**src/rtl/modport_fifo_pkg.sv**
```systemverilog
// Shared constants and types for the single-clock modport FIFO.
package modport_fifo_pkg;

  localparam int DATA_WIDTH_DEF = 8;
  localparam int DEPTH_DEF      = 16;

  // Address width for a power-of-two depth (equivalent to $clog2 for depth >= 2).
  function automatic int calc_addr_w(input int depth);
    int w;
    w = 0;
    for (int i = 0; i < 31; i++) begin
      if ((32'sd1 <<< i) < depth) begin
        w = i + 1;
      end
    end
    return w;
  endfunction

  localparam int ADDR_W_DEF = calc_addr_w(DEPTH_DEF);

  typedef logic [ADDR_W_DEF:0] ptr_t;

endpackage

```
**src/rtl/modport_fifo_if.sv**
```systemverilog
// Producer/consumer handshake and status bus of the FIFO.
interface modport_fifo_if
  import modport_fifo_pkg::*;
#(
  parameter int DATA_WIDTH = DATA_WIDTH_DEF,
  parameter int DEPTH      = DEPTH_DEF
);
  localparam int ADDR_W = calc_addr_w(DEPTH);

  logic                  wr_en;
  logic [DATA_WIDTH-1:0] data_in;
  logic                  fifo_full;
  logic                  rd_en;
  logic [DATA_WIDTH-1:0] data_out;
  logic                  fifo_empty;
  logic [ADDR_W:0]       fifo_count;

  modport master (
    output wr_en, data_in, rd_en,
    input  fifo_full, data_out, fifo_empty, fifo_count
  );

  modport slave (
    input  wr_en, data_in, rd_en,
    output fifo_full, data_out, fifo_empty, fifo_count
  );
endinterface

```
**src/rtl/modport_fifo_mem.sv**
```systemverilog
// Simple dual-port RAM: synchronous write, synchronous registered read.
// The storage array is never cleared; only the read register resets.
module modport_fifo_mem #(
  parameter int DATA_WIDTH = 8,
  parameter int DEPTH      = 16,
  parameter int ADDR_W     = 4
) (
  input  logic                  clk,
  input  logic                  rst_n,
  input  logic                  wr_en,
  input  logic [ADDR_W-1:0]     wr_addr,
  input  logic [DATA_WIDTH-1:0] wr_data,
  input  logic                  rd_en,
  input  logic [ADDR_W-1:0]     rd_addr,
  output logic [DATA_WIDTH-1:0] rd_data
);
  logic [DATA_WIDTH-1:0] mem_r [DEPTH];

  // Storage write port.
  always_ff @(posedge clk) begin
    if (wr_en) begin
      mem_r[wr_addr] <= wr_data;
    end
  end

  // Read register: holds its value on any cycle without an accepted read.
  always_ff @(posedge clk or negedge rst_n) begin
    if (!rst_n) begin
      rd_data <= {DATA_WIDTH{1'b0}};
    end else if (rd_en) begin
      rd_data <= mem_r[rd_addr];
    end
  end
endmodule

```
**src/rtl/modport_fifo.sv**
```systemverilog
// Single-clock FIFO: wrap-bit pointers, accept logic and flag/count decode
// around a dual-port RAM; ports grouped on modport_fifo_if.
module modport_fifo
  import modport_fifo_pkg::*;
#(
  parameter int DATA_WIDTH = DATA_WIDTH_DEF,
  parameter int DEPTH      = DEPTH_DEF
) (
  input  logic          wr_clk,
  input  logic          wr_rst,
  modport_fifo_if.slave bus
);
  localparam int ADDR_W = calc_addr_w(DEPTH);

  logic [ADDR_W:0] wr_ptr_r;
  logic [ADDR_W:0] rd_ptr_r;
  logic            full_s;
  logic            empty_s;
  logic            wr_accept_s;
  logic            rd_accept_s;

  // Status from the registered pointers; the MSB distinguishes full from empty.
  always_comb begin
    empty_s     = (wr_ptr_r == rd_ptr_r);
    full_s      = (wr_ptr_r[ADDR_W-1:0] == rd_ptr_r[ADDR_W-1:0]) &&
                  (wr_ptr_r[ADDR_W] != rd_ptr_r[ADDR_W]);
    wr_accept_s = bus.wr_en && !full_s;
    rd_accept_s = bus.rd_en && !empty_s;
  end

  assign bus.fifo_full  = full_s;
  assign bus.fifo_empty = empty_s;
  assign bus.fifo_count = wr_ptr_r - rd_ptr_r;

  // Pointer advance on accepted transfers.
  always_ff @(posedge wr_clk or negedge wr_rst) begin
    if (!wr_rst) begin
      wr_ptr_r <= {(ADDR_W+1){1'b0}};
      rd_ptr_r <= {(ADDR_W+1){1'b0}};
    end else begin
      if (wr_accept_s) begin
        wr_ptr_r <= wr_ptr_r + {{ADDR_W{1'b0}}, 1'b1};
      end
      if (rd_accept_s) begin
        rd_ptr_r <= rd_ptr_r + {{ADDR_W{1'b0}}, 1'b1};
      end
    end
  end

  modport_fifo_mem #(
    .DATA_WIDTH (DATA_WIDTH),
    .DEPTH      (DEPTH),
    .ADDR_W     (ADDR_W)
  ) u_mem (
    .clk     (wr_clk),
    .rst_n   (wr_rst),
    .wr_en   (wr_accept_s),
    .wr_addr (wr_ptr_r[ADDR_W-1:0]),
    .wr_data (bus.data_in),
    .rd_en   (rd_accept_s),
    .rd_addr (rd_ptr_r[ADDR_W-1:0]),
    .rd_data (bus.data_out)
  );
endmodule

```
**src/flat_wrapper.sv**
```systemverilog
// flat-port wrapper written by rule: the top's interface ports become plain ports
module modport_fifo_flat import modport_fifo_pkg::*;
#(
  parameter int DATA_WIDTH = DATA_WIDTH_DEF,
  parameter int DEPTH      = DEPTH_DEF
)
  (wr_clk, wr_rst, bus_wr_en, bus_data_in, bus_rd_en, bus_fifo_full, bus_data_out, bus_fifo_empty, bus_fifo_count);
  modport_fifo_if #(.DATA_WIDTH(DATA_WIDTH), .DEPTH(DEPTH)) bus_i ();
  input  logic wr_clk;
  input  logic wr_rst;
  input wire logic [$bits(bus_i.wr_en)-1:0] bus_wr_en;
  input wire logic [$bits(bus_i.data_in)-1:0] bus_data_in;
  input wire logic [$bits(bus_i.rd_en)-1:0] bus_rd_en;
  output wire logic [$bits(bus_i.fifo_full)-1:0] bus_fifo_full;
  output wire logic [$bits(bus_i.data_out)-1:0] bus_data_out;
  output wire logic [$bits(bus_i.fifo_empty)-1:0] bus_fifo_empty;
  output wire logic [$bits(bus_i.fifo_count)-1:0] bus_fifo_count;
  assign bus_i.wr_en = bus_wr_en;
  assign bus_i.data_in = bus_data_in;
  assign bus_i.rd_en = bus_rd_en;
  assign bus_fifo_full = bus_i.fifo_full;
  assign bus_data_out = bus_i.data_out;
  assign bus_fifo_empty = bus_i.fifo_empty;
  assign bus_fifo_count = bus_i.fifo_count;
  modport_fifo #(.DATA_WIDTH(DATA_WIDTH), .DEPTH(DEPTH)) u_core (.wr_clk(wr_clk), .wr_rst(wr_rst), .bus(bus_i));
endmodule
```
**config.mk**
```make
export PLATFORM = asap7
export DESIGN_NAME = modport_fifo_flat
export DESIGN_NICKNAME = d
export VERILOG_FILES = /design/src/rtl/modport_fifo_pkg.sv /design/src/rtl/modport_fifo_if.sv /design/src/rtl/modport_fifo_mem.sv /design/src/rtl/modport_fifo.sv /design/src/flat_wrapper.sv
export SDC_FILE = /design/constraint.sdc
export NUM_CORES = 1
export LEC_CHECK = 0
export BUFFER_PORTS_ARGS = -buffer_cell BUFx2_ASAP7_75t_R
export CAP_MARGIN = 20
export CORE_UTILIZATION = 65
export CORNER = TC
export DETAILED_ROUTE_END_ITERATION = 16
export GPL_TIMING_DRIVEN = 1
export PLACE_DENSITY = 0.89
export SYNTH_ARGS = -nofsm -noshare
export SYNTH_HDL_FRONTEND = slang
export SYNTH_SLANG_ARGS = --single-unit
```
**constraint.sdc**
```tcl
# times in ps, capacitances in fF
create_clock -name wr_clk -period 790 [get_ports wr_clk]
set_input_delay 158 -clock wr_clk [delete_from_list [all_inputs] [get_ports wr_clk]]
set_output_delay 158 -clock wr_clk [all_outputs]
set_load 2 [all_outputs]
```
## Word level (Yosys, flattened, before mapping)

Memory sizes are Yosys's and may differ from the RTL's. A register that Yosys moved wholly into a read port is not among the register bits.
Index checks and enable logic that the tools add are counted.

| storage, ports and cells | value |
|---|---|
| register bits | 10 |
| bits in writable memories | 128 |
| input port bits | 12 |
| memories | 1 |

Memories:

| memory | words | bits a word | read ports | clocked after Yosys merged registers in | wr ports | RTL line | source |
|---|---|---|---|---|---|---|---|
| u_core.u_mem.mem_r | 16 | 8 | 1 | 1 | 1 | modport_fifo_mem.sv:17 | `logic [DATA_WIDTH-1:0] mem_r [DEPTH];` |

| operators by class | value |
|---|---|
| $add $sub $neg | 3 |
| equality and inequality tests | 3 |
| mux-type cells | 2 |
| reductions and logical operators | 6 |

Operator list:

| cell | count |
|---|---|
| $add 5x1->5 const B | 2 |
| $eq 5x5->1 | 1 |
| $sub 5x5->5 | 1 |
| $eq 4x4->1 | 1 |
| $logic_and 1x1->1 | 3 |
| $logic_not 1->1 | 3 |
| $mux 1 | 2 |
| $ne 1x1->1 | 1 |

## Depth between registers and ports, before layout

Gate-level depths: netlist (run 1).

| logic depth | value |
|---|---|
| depth in word-level cells | 6 |
| depth in mapped cells | 11 |
| mapped depth without buffers | 7 |

## Modules after synthesis

Synthesis (run 1) repeated with hierarchy kept, for this count alone.

| second synthesis, totals | value |
|---|---|
| cell total of the unflattened synthesis | 777 |
| area, all modules | 101.885 um^2 |

Modules (own cells, without submodules):

| module | instances | cells each | area an instance (um^2) |
|---|---|---|---|
| modport_fifo_mem | 1 | 704 | 91.096 |
| modport_fifo | 1 | 73 | 10.789 |

## Worst setup path after synthesis (run 1)

OpenSTA, ideal clock, no wires.

| timing path | value |
|---|---|
| path kind | flip-flop to output port |
| start point | register u_core.rd_ptr_r[0] |
| end point | output port bus_fifo_count[4] |
| data arrival time | 310.1 ps |
| required time | 632.0 ps |
| slack | 321.9 ps |
| cell stages (with the launch flop) | 9 |
| buffers on the path | 2 |
| cell sequence | DFFASRHQNx1 INVx1 BUFx2 BUFx2 AND2x2 FAx1 MAJx2 MAJx2 XNOR2x2 |

| between the ends | value |
|---|---|
| longest elaborated chain between the ends | 1 |

RTL lines:

| item | RTL line | source |
|---|---|---|
| start, declared | modport_fifo.sv:16 | `logic [ADDR_W:0] rd_ptr_r;` |
| start signal, assigned | modport_fifo.sv:39 | `rd_ptr_r <= {(ADDR_W+1){1'b0}};` |
| start signal, assigned | modport_fifo.sv:45 | `rd_ptr_r <= rd_ptr_r + {{ADDR_W{1'b0}}, 1'b1};` |
| $sub 5x5->5 | modport_fifo.sv:33 | `assign bus.fifo_count = wr_ptr_r - rd_ptr_r;` |
| end, declared | flat_wrapper.sv:17 | `output wire logic [$bits(bus_i.fifo_count)-1:0] bus_fifo_count;` |

No other way between the ends.

## Worst setup path in the final report (run 1)

Same ends and word-level chain as after synthesis.

==> results of run 1 <==
cell families after synthesis:
family,after synthesis
AND/OR/NAND/NOR,248
AO/OA/AOI/OAI,240
flip-flops,146
buffers and inverters,87
XOR/XNOR,19
adder cells (fa/ha/maj),4
other,1
critical path, cell delays in order (launching register included):
cell         delay [ps]
DFFASRHQNx1          65
INVx2               106
AND2x2               52
FAx1                 31
MAJx2                40
MAJx2                28
XNOR2x2              29
BUFx2                20
placed cells by master (no fill, tap or decap), types with 4 or more instances in the layout:
cell,count
AO21x1,174
DFFHQNx1,128
NOR2x1,124
AND2x2,61
BUFx2,30
BUFx10,19
DFFASRHQNx1,18
TIEHIx1,18
INVx1,15
AO21x2,13
NAND2x1,12
OR2x2,12
OA211x2,12
XNOR2x2,11
AND4x1,11
AOI22x1,11
AND3x1,11
AO22x1,9
OA21x2,8
NOR3x1,8
OA31x2,8
XOR2x2,6
AOI21x1,5
INVx3,4
OR5x1,4
AND5x2,4
BUFx24,4
metrics by stage:
stage | instance area (sq um) | worst slack (ps) | hold slack [ps]
after floorplan | 104 | 322 | 62.8
after detailed placement | 101 | 265 | 65.3
after global placement | 101 | 270 | 64.9
after CTS | 108 | 176 | 65.8
after global routing | 108 | 159 | 68.5
final | 108 | 172 | 66.3
power groups by stage:
stage               logic, mW  registers [mW]  clock network, mW
floorplan               0.578           0.507                  0
global placement        0.589           0.532                  0
detailed placement      0.598           0.534                  0
CTS                     0.602           0.529              0.248
global route            0.630           0.536              0.255
finish                  0.604           0.529              0.248
flip-flops by register name (all words and copies together) (netlist names):
| register | cells |
|---|---|
| u_core.u_mem.rd_data | 8 |
| u_core.wr_ptr_r | 5 |
| u_core.rd_ptr_r | 5 |
| u_core.u_mem.mem_r | 128 |
final timing paths:
path / startpoint / endpoint / slack [ps] / cells past startpoint
worst max-delay path: u_core.rd_ptr_r[0] / bus_fifo_count[4] / 172 / 7
worst min-delay path: u_core.u_mem.mem_r[7][0] / u_core.u_mem.mem_r[7][0] / 66 / 2
worst max register to register: u_core.rd_ptr_r[3] / u_core.u_mem.mem_r[7][7] / 302 / 6
worst min register to register: u_core.u_mem.mem_r[7][0] / u_core.u_mem.mem_r[7][0] / 66 / 2
max in group asynchronous: wr_rst / u_core.rd_ptr_r[3] / 681 / 1
min in group asynchronous: wr_rst / u_core.rd_ptr_r[4] / 82 / 1
cell type report:
type	instances	share of cell area, %
well taps	92	2.49
multi-input cells	511	47.3
inverters	18	0.811
clock buffers	29	5.69
tie cells	18	0.730
flip-flops and latches	146	40.9
repair buffers	27	1.84
clock inverters	3	0.203
routing by layer:
layer | wire length, microns | global-route usage, % | vias to the layer above
M1 | - | - | 2470
M2 | 652 | 24.3 | 3529
M3 | 957 | 23.0 | 375
M4 | 183 | 2.75 | 41
M5 | 40 | 2.65 | 0
M6 | 0 | 0 | 0
M7 | 0 | 0 | -
==> metrics.csv, run 1 <==
metric,value,unit
Clk pwr share,17.9,%
largest family of logic cells by synthesized area,compound AO/OA/AOI/OAI gates,
number of vias per cell,7.60,
CP endpoint kind,output pin,
Worst-path clk slew,16,ps
power consumption,1.38,mW
top-count cell post-synth,AO21x1,
root buffer cell,BUFx4,
die height,14.6,microns
worst-margin pin slew,242,ps
crit path DAT,460,ps
DRC,0,
CTS Sinks,146,
Avg WL per Cell,2.17,microns
Synth area leaders,"DFFHQNx1 (36%), AO21x1 (15%), NOR2x1 (11%)",
Synth top cells by count,"AO21x1 (174), DFFHQNx1 (128), NOR2x1 (124), AND2x2 (61), BUFx2 (33)",
Period minus WS final,618,ps
required time of the worst setup path,632,ps
Max IR drop VDD,4.11,mV
pin count of the biggest net entering global routing,68,
Die X,14.6,microns
IO buf count,26,
worst clock skew,6.19,ps
sequential fraction of the synthesis area,43.0,%
status,"finished, final reports clean",
Final Wtd Congestion,0.577,
initial drt markers,162,
drt first pass iters,4,
TritonCTS Buffers,17,
"Cell Area, Synth",103,sq um
Vias,6415,
PwrDens,12800,nW/um^2
core area,156,sq um
post_cts resized,0,
fin nets,753,
sequential power share,38.3,%
Pleak,82.3,nW
final core occ,69.3,%
Gate power share,43.7,%
H-tree lvl count,4,
biggest area consumer among synthesized cells,DFFHQNx1,
effective utilization at floorplan,66.1,%
CTS tree,built,
global-route usage over all layers,10.9,%
Cell variety after synth,34,
#FFs+latches synth,146,
Synth Flop Type,DFFHQNx1,
post-synthesis xor/xnor area fraction,2.99,%
Max clock buf depth,2,
crit path max fanout,67,
Sw Share,32.7,%
Max Clock Freq,1620,MHz
share of post-route cells with drive strength above 1,26.5,%
area of the multi-input gates,51.0,sq um
grt total ovfl,0,
clock latency at the later pin of the worst-skew pair,85,ps
setup TNS,0,ps
"Area growth, synth to finish",4.92,%
Post-synth ARST share,12.3,%
MaxCap Viol Count,0,
Ys Warns,1,
"area fraction in and, or, nand and nor cells after synthesis",22.8,%
Final setup viols,0,
Psw,0.451,mW
final hold violations,0,
internal power,0.929,mW
Crit Path Category,register to output pin,
post-synth top area share,36.3,%
fillers,692,
vias in the first global route,5860,
Hold Buf Count CTS,0,
RSZ-0062 raised after global routing,false,
Placed Instances,812,
fin cells,844,
hpwl dp,1160,microns
final WL,1830,microns
Antenna Nets Post-Route,0,
Mean Syn Cell Area,0.138,sq um
final worst-path cycle share,78.2,%
postcts setup bufs,0,
post-synthesis compound-gate area fraction,23.2,%
Hold Path Class,register to register,
total area of sequential cells,44.1,sq um
# rows,46,
Mapped Cells,745,
first-pass GRT wire length,2920,microns
CP Launch Type,register,
adder-cell share of the synthesized area,0.652,%
I/O pins,27,
die area,212,sq um
# diodes,0,
Max-slew headroom,24.5,%
Slew Limit Fails,0,
(Power assumes the default switching activity.)
==> inputs of run 2 (changes only) <==
--- a/config.mk
+++ b/config.mk
@@ -7,11 +7,11 @@
 export LEC_CHECK = 0
 export BUFFER_PORTS_ARGS = -buffer_cell BUFx2_ASAP7_75t_R
 export CAP_MARGIN = 20
-export CORE_UTILIZATION = 65
+export CORE_UTILIZATION = 56
 export CORNER = TC
 export DETAILED_ROUTE_END_ITERATION = 16
 export GPL_TIMING_DRIVEN = 1
-export PLACE_DENSITY = 0.89
+export PLACE_DENSITY = 0.82
 export SYNTH_ARGS = -nofsm -noshare
 export SYNTH_HDL_FRONTEND = slang
 export SYNTH_SLANG_ARGS = --single-unit
==> constraint.sdc (replaced) <==
# times in ps, capacitances in fF
create_clock -name wr_clk -period 556 [get_ports wr_clk]
set_input_delay 111.2 -clock wr_clk [delete_from_list [all_inputs] [get_ports wr_clk]]
set_output_delay 111.2 -clock wr_clk [all_outputs]
set_load 2 [all_outputs]
==> metrics.csv, run 2 (synthesis gave the netlist of run 1 again) <==
metric,value,unit,change
"commonest non-fill, non-tap cell in the layout",AO21x1,,
TritonCTS Buffers,17,,unchanged
r2r worst-path depth,6,,unchanged
post_cts resized,0,,unchanged
core area,179,sq um,+15%
Placed Instances,821,,+1.1%
IO buf count,26,,unchanged
postcts setup bufs,0,,unchanged
Top reg by flops,u_core.u_mem.mem_r,,
max incr delay on CP,101,ps,-5 ps
root buffer cell,BUFx4,,
status,"finished, final reports clean",,
Vias,6399,,-0.25%
CTS Sinks,146,,unchanged
first-pass GRT wire length,2990,microns,+2.6%
die height,15.5,microns,+6.7%
worst-margin pin slew,166,ps,-75.7 ps
"Area growth, synth to finish",4.79,%,
effective utilization at floorplan,57.6,%,-8.5 points
Worst-path clk slew,15,ps,about the same
Antenna Nets Post-Route,0,,unchanged
# diodes,0,,unchanged
Avg WL per Cell,2.22,microns,+2.4%
DRC,0,,unchanged
Hold Path Class,input pin to async pin,,
setup TNS,0,ps,unchanged
hpwl dp,1230,microns,+5.9%
Largest regs,"u_core.u_mem.mem_r x128, u_core.u_mem.rd_data x8",,
MaxCap Viol Count,0,,unchanged
Slew Limit Fails,0,,unchanged
final hold violations,0,,unchanged
RSZ-0062 raised after global routing,false,,
CP max-delay cell,OR5x1,,
die area,242,sq um,+14%
Final Wtd Congestion,0.611,,+5.9%
Max IR drop VDD,4.96,mV,+20%
fin nets,756,,+0.40%
H-tree lvl count,4,,unchanged
pin count of the biggest net entering global routing,67,,-1.5%
required time of the worst setup path,445,ps,-187 ps
Die X,15.5,microns,+6.7%
CTS tree,built,,
Pleak,81.7,nW,-0.78%
number of vias per cell,7.51,,-1.2%
I/O pins,27,,unchanged
max FFs per register,128,,unchanged
Period minus WS final,493,ps,
final WL,1900,microns,+3.3%
Max-slew headroom,48.1,%,+24 points
Final setup viols,0,,unchanged
worst clock skew,7.29,ps,+1.10 ps
CP endpoint kind,output pin,,
crit path max fanout,19,,-72%
global-route usage over all layers,9.76,%,-1.1 points
"leading cell types in the layout, fill and taps excluded","AO21x1 (174), DFFHQNx1 (128), NOR2x1 (124)",,
PwrDens,18000,nW/um^2,+41%
Max Clock Freq,2030,MHz,
Hold Buf Count CTS,0,,unchanged
grt total ovfl,0,,unchanged
crit path DAT,382,ps,-78 ps
share of post-route cells with drive strength above 1,26.7,%,+0.20 points
drt first pass iters,4,,unchanged
Crit Path Category,register to output pin,,
CP Launch Type,register,,
clock latency at the later pin of the worst-skew pair,86,ps,about the same
fin cells,852,,+0.95%
# rows,49,,+6.5%
vias in the first global route,5899,,+0.67%
final worst-path cycle share,88.7,%,
CP Cell Sequence,XOR2x2 > OR5x1 > INVx4 > BUFx2,,
initial drt markers,212,,+31%
Max clock buf depth,2,,unchanged
## run 2: cell types whose count changed in the layout (fill, tap and decap cells not counted)
cell    change
BUFx10      +1
BUFx2       -3
BUFx24      -2
BUFx3       +3
BUFx4       +1
BUFx4f      +1
INVx5       +1
## run 2: cell type report
cell class                      instances  area, sq um
Multi-Input combinational cell        511         51.0
Tie cell                               18        0.787
Fill cell                             855         70.9
Inverter                               18        0.875
Timing Repair Buffer                   30         2.25
Sequential cell                       146         44.1
Clock buffer                           27         5.47
Clock inverter                          4        0.321
Tap cell                               98         2.86
## run 2: worst paths after layout
check,start,to,slack [ps]
setup / recovery,u_core.wr_ptr_r[3],bus_fifo_full,63
hold / removal,wr_rst,u_core.u_mem.rd_data[0],35
setup reg to reg,u_core.rd_ptr_r[2],u_core.u_mem.mem_r[7][1],133
hold reg to reg,u_core.u_mem.mem_r[7][0],u_core.u_mem.mem_r[7][0],66
max in group asynchronous,wr_rst,u_core.wr_ptr_r[1],491
min in group wr_clk,u_core.u_mem.mem_r[7][0],u_core.u_mem.mem_r[7][0],66
## run 2: per-layer routing
| layer | GRT usage [%] | up-vias | routed length (microns) |
|---|---|---|---|
| M3 | 19.4 | 365 | 920 |
| M4 | 2.28 | 38 | 206 |
| M6 | 0 | 0 | 0 |
| M1 | - | 2475 | - |
| M2 | 23.3 | 3521 | 727 |
| M5 | 2.50 | 0 | 40 |
| M7 | 0 | - | 0 |
## run 2: worst max-delay path, delay by kind of cell (launching register included)
family	cells	cell delay, ps
xor+xnor	1	48
buf+inv	2	47
flops	1	99
simple gates	1	101
## run 2: report_power, final
| group | switching (mW) | leakage [nW] | internal, mW |
|---|---|---|---|
| clock network | 0.120 | 8.51 | 0.206 |
| registers | 0.128 | 32.8 | 0.613 |
| logic | 0.398 | 40.4 | 0.476 |
| total | 0.646 | 81.7 | 1.29 |
## run 2: stage by stage
stage / utilization (%) / cell area, sq um / worst slack (ps) / power, mW / hold slack (ps)
5_1_grt: 60.3 / 108 / 49.7 / 2.00 / 32.3
3_3_place_gp: 57.1 / 102 / 147 / 1.60 / 65.6
3_5_place_dp: 57.1 / 102 / 141 / 1.62 / 64.9
2_1_floorplan: - / 104 / 135 / 1.54 / 62.8
4_1_cts: 60.3 / 108 / 64.5 / 1.94 / 35.5
6_report: 60.3 / 108 / 63.0 / 1.94 / 34.7
==> inputs of run 3 (changes only) <==
--- a/config.mk
+++ b/config.mk
@@ -5,11 +5,11 @@
 export SDC_FILE = /design/constraint.sdc
 export NUM_CORES = 1
 export LEC_CHECK = 0
-export BUFFER_PORTS_ARGS = -buffer_cell BUFx2_ASAP7_75t_R
 export CAP_MARGIN = 20
-export CORE_UTILIZATION = 56
+export CORE_UTILIZATION = 57
 export CORNER = TC
 export DETAILED_ROUTE_END_ITERATION = 16
+export DONT_BUFFER_PORTS = 1
 export GPL_TIMING_DRIVEN = 1
 export PLACE_DENSITY = 0.82
 export SYNTH_ARGS = -nofsm -noshare
==> metrics.csv, run 3 (synthesis gave the netlist of run 1 again) <==
metric,value,unit,change
sequential power share,38.8,%,+0.6 points
I/O pins,27,,unchanged
PwrDens,18000,nW/um^2,about the same
Top reg by flops,u_core.u_mem.mem_r,,
"leading cell types in the layout, fill and taps excluded","AO21x1 (174), DFFHQNx1 (128), NOR2x1 (124)",,
# diodes,0,,unchanged
die height,15.4,microns,-0.77%
Max-slew headroom,42.5,%,-5.6 points
die area,238,sq um,-1.5%
fin area,106,sq um,-1.5%
Final setup viols,0,,unchanged
clock latency at the later pin of the worst-skew pair,86,ps,about the same
max FFs per register,128,,unchanged
critical path depth,3,,-1
worst path buffer plus inverter count,1,,-1
Gate power share,43.9,%,-1.1 points
Max IR drop VDD,4.63,mV,-6.5%
Final Wtd Congestion,0.604,,-1.1%
Worst-path clk slew,15,ps,about the same
internal power,1.28,mW,-1.3%
status,"finished, final reports clean",,
Pleak,80.0,nW,-2.1%
grt total ovfl,0,,unchanged
worst-margin pin slew,184,ps,+18.0 ps
final hold violations,0,,unchanged
hpwl dp,1210,microns,-1.7%
Die X,15.4,microns,-0.77%
fin nets,732,,-3.2%
final core occ,59.9,%,-0.44 points
IO buf count,0,,-100%
Psw,0.632,mW,-2.1%
Max Clock Freq,2120,MHz,+4.7%
number of vias per cell,7.55,,+0.46%
"commonest non-fill, non-tap cell in the layout",AO21x1,,
final worst setup slack,85.3,ps,+22.3 ps
Largest regs,"u_core.u_mem.mem_r x128, u_core.u_mem.rd_data x8",,
placed cell area,99.9,sq um,-1.9%
worst slack at placement,130,ps,-11.3 ps
Sw Share,33.1,%,-0.17 points
CP endpoint kind,output pin,,
Clk pwr share,17.3,%,+0.5 points
MaxCap Viol Count,0,,unchanged
Slew Limit Fails,0,,unchanged
final worst-path cycle share,84.7,%,-4.0 points
# rows,49,,unchanged
"Area growth, synth to finish",3.21,%,
Crit Path Category,register to output pin,,
root buffer cell,BUFx4,,
final WL,1870,microns,-1.3%
Hold Path Class,input pin to async pin,,
power consumption,1.91,mW,-1.6%
RSZ-0062 raised after global routing,false,,
core area,177,sq um,-0.80%
crit path max fanout,19,,unchanged
effective utilization at floorplan,58.0,%,+0.46 points
largest delay contributor family on the critical path,simple AND/OR/NAND/NOR gates,,
max incr delay on CP,104,ps,+3 ps
DRC,0,,unchanged
Vias,6255,,-2.3%
CP max-delay cell,OR5x1,,
pin count of the biggest net entering global routing,67,,unchanged
post_cts resized,0,,unchanged
CTS Sinks,146,,unchanged
crit path DAT,359,ps,-22 ps
H-tree lvl count,4,,unchanged
CTS tree,built,,
CP Cell Sequence,XOR2x2 > OR5x1 > INVx4,,
Antenna Nets Post-Route,0,,unchanged
r2r worst-path depth,6,,unchanged
setup TNS,0,ps,unchanged
required time of the worst setup path,445,ps,about the same
Avg WL per Cell,2.26,microns,+1.4%
initial drt markers,176,,-17%
drt first pass iters,2,,-2
Period minus WS final,471,ps,-22.3 ps
Max clock buf depth,2,,unchanged
WL M2,678,microns,-6.7%
CP Launch Type,register,,
DR WL M4,215,microns,+4.4%
global-route usage over all layers,9.75,%,-0.010 points
vias in the first global route,5760,,-2.4%
TritonCTS Buffers,17,,unchanged
first-pass GRT wire length,2960,microns,-1.1%
worst clock skew,5.92,ps,-1.37 ps
share of post-route cells with drive strength above 1,24.4,%,-2.3 points
routed wl M3,930,microns,+1.1%
## run 3: cell types whose count changed in the layout (fill, tap and decap cells not counted), sizes merged
cell / previous run / this run
BUF: 57 / 35
INV: 22 / 21
## run 3: final cells by class
type / count / area [sq um]
Inverter: 18 / 0.875
Tap cell: 98 / 2.86
Clock inverter: 3 / 0.248
Timing Repair Buffer: 6 / 0.481
Sequential cell: 146 / 44.1
Multi-Input combinational cell: 511 / 51.0
Clock buffer: 29 / 5.67
Fill cell: 807 / 71.1
Tie cell: 18 / 0.787
## run 3: timing repair
action / in CTS / in global routing
hold buffers: 2 / 1
hold endpoints to repair: 14 / 3
setup buffers: 0 / 0
## run 3: stage by stage
stage	cells	hold slack [ps]
after floorplan	762	62.8
after global placement	794	66.6
after detailed placement	794	66.7
after CTS	828	0.156
after global routing	829	10.8
final	829	16.6
## run 3: worst reg2reg max path, delay by kind of cell, from the launching register on
| family | cells | stage delay [ps] |
|---|---|---|
| xor+xnor | 1 | 50 |
| buf+inv | 1 | 22 |
| flops | 1 | 98 |
| simple gates | 3 | 219 |
| compound gates | 1 | 26 |
## run 3: power groups by stage
stage / logic (mW) / clock network [mW] / registers, mW
2_1_floorplan: 0.821 / 0 / 0.721
4_1_cts: 0.836 / 0.331 / 0.740
5_1_grt: 0.876 / 0.341 / 0.750
3_3_place_gp: 0.821 / 0 / 0.745
6_report: 0.839 / 0.330 / 0.740
3_5_place_dp: 0.831 / 0 / 0.750
## run 3: path summary, 6_finish.rpt
check | slack, ps | start | to
max reg2reg | 128 | u_core.wr_ptr_r[2] | u_core.u_mem.mem_r[7][4]
min reg2reg | 67 | u_core.u_mem.mem_r[7][0] | u_core.u_mem.mem_r[7][0]
max in group asynchronous | 501 | wr_rst | u_core.wr_ptr_r[1]
min | 17 | wr_rst | u_core.rd_ptr_r[0]
min in group wr_clk | 31 | bus_data_in[4] | u_core.u_mem.mem_r[4][4]
max | 85 | u_core.wr_ptr_r[2] | bus_fifo_full
## run 3: metal layers
metal  vias up  share of wire (%)  track usage, %
M6           0                  0               0
M5           0                2.4            2.52
M1        2427                  -               -
M3         369                 50            19.8
M2        3421                 36            21.8
M4          38                 11            3.34
M7           -                  0               0
